<file path="config.mk">
export PLATFORM = asap7
export DESIGN_NAME = bin_to_xs3_seq_flat
export DESIGN_NICKNAME = d
export VERILOG_FILES = /design/src/rtl/xs3_pkg.sv /design/src/rtl/bin_to_xs3_seq_if.sv /design/src/rtl/xs3_dabble_cell.sv /design/src/rtl/bin_to_xs3_seq.sv /design/src/flat_wrapper.sv
export SDC_FILE = /design/constraint.sdc
export NUM_CORES = 1
export LEC_CHECK = 0
export BUFFER_PORTS_ARGS = -buffer_cell BUFx2_ASAP7_75t_R
export CAP_MARGIN = 0
export CORE_UTILIZATION = 39
export CORNER = BC
export DETAILED_ROUTE_END_ITERATION = 10
export PLACE_DENSITY = 0.69
export SLEW_MARGIN = 20
export SYNTH_ARGS = -nofsm -noshare
export SYNTH_HDL_FRONTEND = slang
export SYNTH_SLANG_ARGS = --single-unit
</file>
<file path="constraint.sdc">
# times in ps, capacitances in fF
create_clock -name clk -period 160 [get_ports clk]
set_clock_uncertainty 10 [all_clocks]
set_input_delay 8 -clock clk [delete_from_list [all_inputs] [get_ports clk]]
set_output_delay 8 -clock clk [all_outputs]
set_load 2 [all_outputs]
</file>
<file path="src/rtl/xs3_pkg.sv">
// xs3_pkg: shared constants, FSM state encoding and helpers for the binary-to-Excess-3 encoder
package xs3_pkg;
  localparam logic [3:0] XS3_BIAS = 4'd3;
  localparam logic [3:0] DABBLE_THR = 4'd5;
  typedef enum logic [1:0] {IDLE = 2'd0, SHIFT = 2'd1, DONE = 2'd2} state_e;
  function automatic int unsigned pow10(input int n);
    int unsigned r;
    r = 1;
    for (int i = 0; i < n; i++) r = r * 10;
    return r;
  endfunction
  function automatic logic [63:0] xs3_nines(input int n);
    logic [63:0] r;
    r = '0;
    for (int i = 0; i < n && i < 16; i++) r[4*i+:4] = 4'hC;
    return r;
  endfunction
endpackage

</file>
<file path="src/rtl/bin_to_xs3_seq_if.sv">
// bin_to_xs3_seq_if: valid/ready input word and Excess-3 result bundle
interface bin_to_xs3_seq_if #(parameter int IN_W = 7, parameter int DIGITS = 2);
  logic in_valid;
  logic in_ready;
  logic [IN_W-1:0] in_data;
  logic out_valid;
  logic out_ready;
  logic [4*DIGITS-1:0] out_xs3;
  logic out_ovf;
  modport master (output in_valid, in_data, out_ready, input in_ready, out_valid, out_xs3, out_ovf);
  modport slave (input in_valid, in_data, out_ready, output in_ready, out_valid, out_xs3, out_ovf);
endinterface

</file>
<file path="src/rtl/xs3_dabble_cell.sv">
// xs3_dabble_cell: one double-dabble correction step on a BCD nibble
module xs3_dabble_cell
  import xs3_pkg::*;
(
  input  logic [3:0] d_i,
  output logic [3:0] q_o
);
  assign q_o = (d_i >= DABBLE_THR) ? d_i + 4'd3 : d_i;
endmodule

</file>
<file path="src/rtl/bin_to_xs3_seq.sv">
// bin_to_xs3_seq: iterative shift-and-add-3 binary to packed Excess-3 encoder, one bit per clock
module bin_to_xs3_seq
  import xs3_pkg::*;
#(
  parameter int IN_W = 7,
  parameter int DIGITS = 2
) (
  input logic clk,
  input logic rst_n,
  bin_to_xs3_seq_if.slave bus
);
  localparam int BW = 4 * DIGITS;
  localparam int CW = (IN_W > 1) ? $clog2(IN_W) : 1;
  localparam int unsigned LIMIT = pow10(DIGITS);
  localparam logic [BW-1:0] NINES = BW'(xs3_nines(DIGITS));
  localparam logic [1:0] S_IDLE = IDLE;
  localparam logic [1:0] S_SHIFT = SHIFT;
  localparam logic [1:0] S_DONE = DONE;
  logic [1:0] state_q, state_d;
  logic [IN_W-1:0] sh_q, sh_d;
  logic [BW-1:0] bcd_q, bcd_d, dab, shifted, biased;
  logic [CW-1:0] cnt_q, cnt_d;
  logic ovf_q, ovf_d;
  logic [BW-1:0] out_xs3_q, out_xs3_d;
  logic out_ovf_q, out_ovf_d;
  logic accept, in_shift, last;
  for (genvar g = 0; g < DIGITS; g++) begin : g_dig
    xs3_dabble_cell u_cell (.d_i(bcd_q[4*g+:4]), .q_o(dab[4*g+:4]));
    assign biased[4*g+:4] = shifted[4*g+:4] + XS3_BIAS;
  end
  // The final shift result is biased on its way into the output register, so DONE needs no extra cycle.
  assign shifted = BW'({dab, sh_q[IN_W-1]});
  assign accept = (state_q == S_IDLE) && bus.in_valid;
  assign in_shift = state_q == S_SHIFT;
  assign last = in_shift && (cnt_q == '0);
  always_comb begin
    state_d = (state_q == S_IDLE) ? (bus.in_valid ? S_SHIFT : S_IDLE) :
              in_shift ? (last ? S_DONE : S_SHIFT) :
              (state_q == S_DONE) ? (bus.out_ready ? S_IDLE : S_DONE) : S_IDLE;
    sh_d = accept ? bus.in_data : in_shift ? sh_q << 1 : sh_q;
    bcd_d = accept ? '0 : in_shift ? shifted : bcd_q;
    cnt_d = accept ? CW'(IN_W - 1) : in_shift ? cnt_q - CW'(1) : cnt_q;
    ovf_d = accept ? (32'(bus.in_data) >= LIMIT) : ovf_q;
    out_xs3_d = last ? (ovf_q ? NINES : biased) : out_xs3_q;
    out_ovf_d = last ? ovf_q : out_ovf_q;
  end
  always_ff @(posedge clk or negedge rst_n) begin
    if (!rst_n) begin
      state_q <= S_IDLE;
      sh_q <= '0;
      bcd_q <= '0;
      cnt_q <= '0;
      ovf_q <= 1'b0;
      out_xs3_q <= '0;
      out_ovf_q <= 1'b0;
    end else begin
      state_q <= state_d;
      sh_q <= sh_d;
      bcd_q <= bcd_d;
      cnt_q <= cnt_d;
      ovf_q <= ovf_d;
      out_xs3_q <= out_xs3_d;
      out_ovf_q <= out_ovf_d;
    end
  end
  assign bus.in_ready = state_q == S_IDLE;
  assign bus.out_valid = state_q == S_DONE;
  assign bus.out_xs3 = out_xs3_q;
  assign bus.out_ovf = out_ovf_q;
endmodule
</file>
<file path="src/flat_wrapper.sv">
// flat-port wrapper written by rule: the top's interface ports become plain ports
module bin_to_xs3_seq_flat import xs3_pkg::*;
#(
  parameter int IN_W = 7,
  parameter int DIGITS = 2
)
  (clk, rst_n, bus_in_valid, bus_in_data, bus_out_ready, bus_in_ready, bus_out_valid, bus_out_xs3, bus_out_ovf);
  bin_to_xs3_seq_if #(.IN_W(IN_W), .DIGITS(DIGITS)) bus_i ();
  input logic clk;
  input logic rst_n;
  input wire logic [$bits(bus_i.in_valid)-1:0] bus_in_valid;
  input wire logic [$bits(bus_i.in_data)-1:0] bus_in_data;
  input wire logic [$bits(bus_i.out_ready)-1:0] bus_out_ready;
  output wire logic [$bits(bus_i.in_ready)-1:0] bus_in_ready;
  output wire logic [$bits(bus_i.out_valid)-1:0] bus_out_valid;
  output wire logic [$bits(bus_i.out_xs3)-1:0] bus_out_xs3;
  output wire logic [$bits(bus_i.out_ovf)-1:0] bus_out_ovf;
  assign bus_i.in_valid = bus_in_valid;
  assign bus_i.in_data = bus_in_data;
  assign bus_i.out_ready = bus_out_ready;
  assign bus_in_ready = bus_i.in_ready;
  assign bus_out_valid = bus_i.out_valid;
  assign bus_out_xs3 = bus_i.out_xs3;
  assign bus_out_ovf = bus_i.out_ovf;
  bin_to_xs3_seq #(.IN_W(IN_W), .DIGITS(DIGITS)) u_core (.clk(clk), .rst_n(rst_n), .bus(bus_i));
endmodule
</file>
==> metrics.txt, run 1 <==
status finished with violations; failing checks setup timing; Crit Path Class flip-flop to flip-flop; Mapped Area 23.5 um2; worst vdd ir 10.5 mV; RD Place Congestion 0.512; CTS Root Cell BUFx2; die width 9.76 um; Pwr per Cell Area 56300 mW/mm2; Tot Pwr 0.00197 W; hpwl dp 321 um; die footprint 95.3 um2; Syn Inst Count 156; H-tree levels 2; non-filler cells, final 334; Skew-Pair Late Insertion Delay 36 ps; Layout Nets 290; Clk network pwr share 8.4%; most frequent cells in the layout BUFx2 (48), BUFx3 (42), DFFASRHQNx1 (30), TIEHIx1 (30), INVx1 (25); share of layout cells above drive strength 1 46.4%; critical path's slowest cell DFFASRHQNx1; ys async rst share 100%; # IOs 22; final-report setup violation count 10; Post-synth top flop DFFASRHQNx1; Arrival @ worst endpoint 186 ps; P_int 0.00122 W; M2 wire length 172 um; most used cell along the critical path OA211x2; Max-Slew Margin vs Limit 62.7%; vias 1882; Layout Area Growth over Synthesis 49.1%; register share of total power 28.0%; DR WL M3 243 um; number of CTS-inserted buffers 5; Sink Count 30; gr usage total 6.37%; sw power 0.000749 W; diode count 0; fillcell total 279; Reg clk slew, reported paths 20 ps; Seq cells post-synth 30; CP peak stage delay 53 ps; data required time of the worst path 173 ps; slew of the pin with the lowest slew margin 119 ps; leakage 18.9 nW; FMAX 5810 MHz; CTS tree done; DR WL/cell 1.40 um; Initial Util 40.3%; Max clock buf depth 2; Core Util, Final 60.0%; crit-path cells OA211x2, AO21x2, AND4x1, OA211x2, AOI21x1; Worst Hold Class input pin to asynchronous set/reset pin; Netlist cell types 34; drt total wl 469 um; Vias/cell 5.63; CP max FO 4; die height 9.76 um; Placed Cells 294; most common cell after layout, fill and taps aside BUFx2; largest net degree at the start of global routing 31; Critical Path End Type flip-flop; DRC 0; Core Area 58.4 um2; wire length on M4 47 um; final worst slack -12.2 ps; remaining antenna violation count 0; port buffer count 21; sequential area share after synthesis 48.4%; drt pass-1 iters 3; first-pass GRT wire length 793 um; vias in the first global route 1836; Setup crit start kind flip-flop; combinational share of power 63.6%; Final Hold Vio Count 0; fin crit period 172 ps; Final Cycle Share 108%; Syn. warnings 1; syn avg cell area 0.151 um2; max-cap violation count 0; gr ovfl total 0; Yosys top cell area share 48.4%; FP Rows 28; Slew Limit Fails 0; initial drt markers 21; RSZ-0062 raised after global routing yes; FF+latch area 11.4 um2; switch share 38.0%; setup TNS -69.5 ps; area leader, netlist DFFASRHQNx1; largest cells by area after synthesis DFFASRHQNx1 (48%), AO21x1 (5.6%), INVx1 (4.8%), NAND2x1 (3.3%), AO221x1 (2.5%); Fin Hold WS 0.810 ps; area of the multi-input gates 11.0 um2; r2r worst-path depth 5
[final cells by class]
cell class	count	area share, %
tie cells	30	3.74
well taps	56	4.66
clock buffers	6	1.54
flip-flops and latches	30	32.4
multi-input cells	92	31.4
inverters	27	3.49
repair buffers	93	22.8
[state kept, by name (all words and copies together) (netlist names)]
| name | cells |
|---|---|
| u_core.bcd_q | 8 |
| u_core.bus.out_ovf | 1 |
| u_core.bus.out_xs3 | 8 |
| u_core.cnt_q | 3 |
| u_core.ovf_q | 1 |
| u_core.sh_q | 7 |
| u_core.state_q | 2 |
[Yosys cell counts (2+ instances only)]
library cell  instances
OA21x2                2
DFFASRHQNx1          30
AO221x1               4
XNOR2x1               3
OR3x1                 3
OA211x2               5
NAND2x1               9
NAND3x1               2
XNOR2x2               2
BUFx2                 2
AO21x2                2
OAI21x1               4
AOI21x1               3
AO21x1               15
INVx1                26
AOI22x1               4
AND4x1                3
AND2x2                2
OAI22x1               4
BUFx6f                2
AND3x1                4
BUFx3                 2
NOR2x1                5
AO32x1                5
AO22x1                2
OR2x2                 3
[worst paths after layout]
kind	startpoint	endpoint	slack, ps
worst min-delay path	rst_n	u_core.bus.out_ovf$_DFFE_PN0P_	0.8
max in group asynchronous	rst_n	u_core.bus.out_xs3[6]$_DFFE_PN0P_	104
min in group clk	bus_in_data[6]	u_core.sh_q[6]$_DFFE_PN0P_	2
worst max register to register	u_core.bcd_q[5]$_DFFE_PN0P_	u_core.bus.out_xs3[6]$_DFFE_PN0P_	-12
worst max-delay path	u_core.bcd_q[5]$_DFFE_PN0P_	u_core.bus.out_xs3[6]$_DFFE_PN0P_	-12
worst min register to register	u_core.bus.out_xs3[7]$_DFFE_PN0P_	u_core.bus.out_xs3[7]$_DFFE_PN0P_	28
[critical path, delay by kind of cell, from the launching register on]
family | cells | cell delay (ps)
and+or+nand+nor | 1 | 14
DFF | 1 | 53
AOI/OAI and AO/OA | 4 | 81
[power by group through the flow]
| stage | registers (W) | logic (W) | clock network [W] |
|---|---|---|---|
| after global placement | 0.000557 | 0.00110 | 0 |
| after floorplan | 0.000572 | 0.000768 | 0 |
| after CTS | 0.000550 | 0.00119 | 0.000166 |
| after global routing | 0.000563 | 0.00131 | 0.000174 |
| final | 0.000553 | 0.00126 | 0.000165 |
| after detailed placement | 0.000560 | 0.00111 | 0 |
[logic make-up (layout without fill, tap and decap cells)]
family          after synthesis  after routing  share of synthesized area (%)
compound gates               52             52                           25.6
xor+xnor                      6              6                           4.34
buf+inv                      33            126                           7.69
flops                        30             30                           48.4
other cells                   1             30                          0.186
simple gates                 34             34                           13.8
[per-layer routing]
metal  share of wire (%)  up-vias  global-route usage [%]
M5                   1.3        0                    1.45
M2                    37     1041                    12.6
M1                     -      746                       -
M6                     0        0                       0
M4                    10        7                    3.21
M3                    52       88                    13.6
M7                     0        -                       0
[per-stage QoR]
stage               cell area [um2]  setup slack (ps)
global placement               30.9             -14.8
floorplan                      24.9             -15.3
detailed placement             30.9             -16.3
global route                   35.1             -17.3
CTS                            34.0             -10.8
finish                         35.1             -12.2
[repair_timing]
item	4_1_cts	5_1_grt
resized for setup	9	12
pin swaps	12	14
hold endpoints to repair	41	1
setup endpoints to repair	24	19
hold buffers	23	1
setup buffers	6	4
cloned	0	0
Note: power is estimated with default switching activity, not from simulation.
==> run 2: changes to the inputs <==
Settings changed: SETUP_SLACK_MARGIN from default to 30.0.
==> run 2 against run 1 <==
Compared with the run above:
- the run still ends with setup timing unresolved
- core utilization increased by 3.0 points
- cell count rose by 3.9%
- maximum frequency is 0.49% lower
==> metrics.txt, run 2 (synthesis results as in run 1) <==
remaining antenna violation count 0 (unchanged); Worst Hold Class input pin to flip-flop (was input pin to asynchronous set/reset pin); number of CTS-inserted buffers 5 (unchanged); worst vdd ir 10.4 mV (was 10.5 mV); status finished with violations (unchanged); Sink Count 30 (unchanged); most common cell after layout, fill and taps aside BUFx2 (unchanged); DP Area 30.7 um2 (was 30.9 um2); most frequent cells in the layout BUFx2 (48), BUFx3 (47), DFFASRHQNx1 (30), TIEHIx1 (30), INVx1 (25) (was BUFx2 (48), BUFx3 (42), DFFASRHQNx1 (30), TIEHIx1 (30), INVx1 (25)); share of layout cells above drive strength 1 49.5% (was 46.4%); # IOs 22 (unchanged); Crit Path Class flip-flop to flip-flop (unchanged); M2 wire length 193 um (was 172 um); gr usage total 6.89% (was 6.37%); vias 1979 (was 1882); Setup crit start kind flip-flop (unchanged); DRC 0 (unchanged); Max-Slew Margin vs Limit 69.4% (was 62.7%); Final Cycle Share 108% (about the same); Max clock buf depth 2 (unchanged); die height 9.76 um (unchanged); DR WL M3 283 um (was 243 um); FMAX 5780 MHz (was 5810 MHz); gr ovfl total 0 (unchanged); final worst slack -13.1 ps (was -12.2 ps); setup TNS -85.0 ps (was -69.5 ps); Final Hold Vio Count 0 (unchanged); Critical Path End Type flip-flop (unchanged); DP Worst Slack -14.5 ps (was -16.3 ps); first-pass GRT wire length 855 um (was 793 um); die footprint 95.3 um2 (unchanged); DR WL/cell 1.48 um (was 1.40 um); leakage 20.6 nW (was 18.9 nW); Pwr per Cell Area 58400 mW/mm2 (was 56300 mW/mm2); FP Rows 28 (unchanged); CTS Root Cell BUFx2 (unchanged); Layout Area Growth over Synthesis 56.7% (was 49.1%); Vias/cell 5.70 (was 5.63); final-report setup violation count 16 (was 10); max-cap violation count 0 (unchanged); fin crit period 173 ps (was 172 ps); port buffer count 21 (unchanged); H-tree levels 2 (unchanged); wire length on M4 32 um (was 47 um); vias in the first global route 1866 (was 1836); Core Util, Final 63.1% (was 60.0%); Initial Util 40.3% (unchanged); Fin Hold WS 1.58 ps (was 0.810 ps); data required time of the worst path 177 ps (was 173 ps); Layout Nets 302 (was 290); design area 36.8 um2 (was 35.1 um2); diode count 0 (unchanged); Slew Limit Fails 0 (unchanged); Critical path origin u_core.bcd_q[4]$_DFFE_PN0P_ (was u_core.bcd_q[5]$_DFFE_PN0P_); slew of the pin with the lowest slew margin 98.0 ps (was 119 ps); failing checks setup timing (unchanged); Core Area 58.4 um2 (unchanged); drt total wl 515 um (was 469 um); RSZ-0062 raised after global routing yes (unchanged); RD Place Congestion 0.515 (was 0.512); CTS tree done (unchanged); Arrival @ worst endpoint 190 ps (was 186 ps); largest net degree at the start of global routing 31 (unchanged); hold path start bus_in_valid; drt pass-1 iters 2 (was 3); hpwl dp 329 um (was 321 um); initial drt markers 22 (was 21); Reg clk slew, reported paths 23 ps (was 20 ps); r2r startpoint u_core.bcd_q[4]$_DFFE_PN0P_ (was u_core.bcd_q[5]$_DFFE_PN0P_); Skew-Pair Late Insertion Delay 37 ps (was 36 ps); die width 9.76 um (unchanged); CP max FO 4 (unchanged)
==> run 2: layout make-up <==
class                      count  area [um2]
tie                           30        1.31
timing repair buffer         104        9.26
clock buffer                   7       0.831
fill                         284        21.5
tap                           56        1.63
inverter                      27        1.21
multi-input combinational     93        11.2
sequential                    30        11.4
==> run 2: stage by stage <==
step | power [W] | std cells
2_1_floorplan | 0.00139 | 185
3_3_place_gp | 0.00165 | 288
3_5_place_dp | 0.00166 | 288
4_1_cts | 0.00206 | 338
5_1_grt | 0.00222 | 347
6_report | 0.00215 | 347
==> run 2: report_power, final <==
group,total [W],leakage (nW),switching [W],internal [W]
combinational,0.00138,16.5,0.000602,0.000779
clock,0.000225,0.674,0.0000989,0.000126
sequential,0.000545,3.41,0.0000919,0.000453
total,0.00215,20.6,0.000793,0.00136
==> run 2: worst max-delay path: stages (launching register included) <==
cell and delay (ps):
DFFASRHQNx1 52, OA211x2 32, AO21x2 23, AND4x1 14, OA211x2 22, AOI21x1 9
==> run 2: path summary, 6_finish.rpt <==
check / endpoint / slack [ps] / depth (start not counted)
max: u_core.bus.out_xs3[6]$_DFFE_PN0P_ / -13 / 5
min: u_core.ovf_q$_DFFE_PN0P_ / 2 / 5
max reg2reg: u_core.bus.out_xs3[6]$_DFFE_PN0P_ / -13 / 5
min reg2reg: u_core.sh_q[5]$_DFFE_PN0P_ / 32 / 1
max in group asynchronous: u_core.sh_q[1]$_DFFE_PN0P_ / 109 / 4
min in group asynchronous: u_core.bus.out_xs3[5]$_DFFE_PN0P_ / 8 / 4
==> run 2: what timing repair did <==
action	4_1_cts	5_1_grt
pin swaps	21	12
setup buffers	18	9
gates cloned	1	0
endpoints found under the setup margin	31	36
endpoints found under the hold margin	39	0
gates resized for setup	18	2
hold buffers	24	0
==> run 2: per-layer routing <==
| layer | GRT usage (%) | vias to the layer above | share of wire [%] |
|---|---|---|---|
| M7 | 0 | - | 0 |
| M6 | 0 | 0 | 0 |
| M5 | 1.72 | 0 | 1.2 |
| M4 | 2.11 | 9 | 6.2 |
| M3 | 15.3 | 89 | 55 |
| M2 | 14.1 | 1105 | 37 |
| M1 | - | 776 | - |
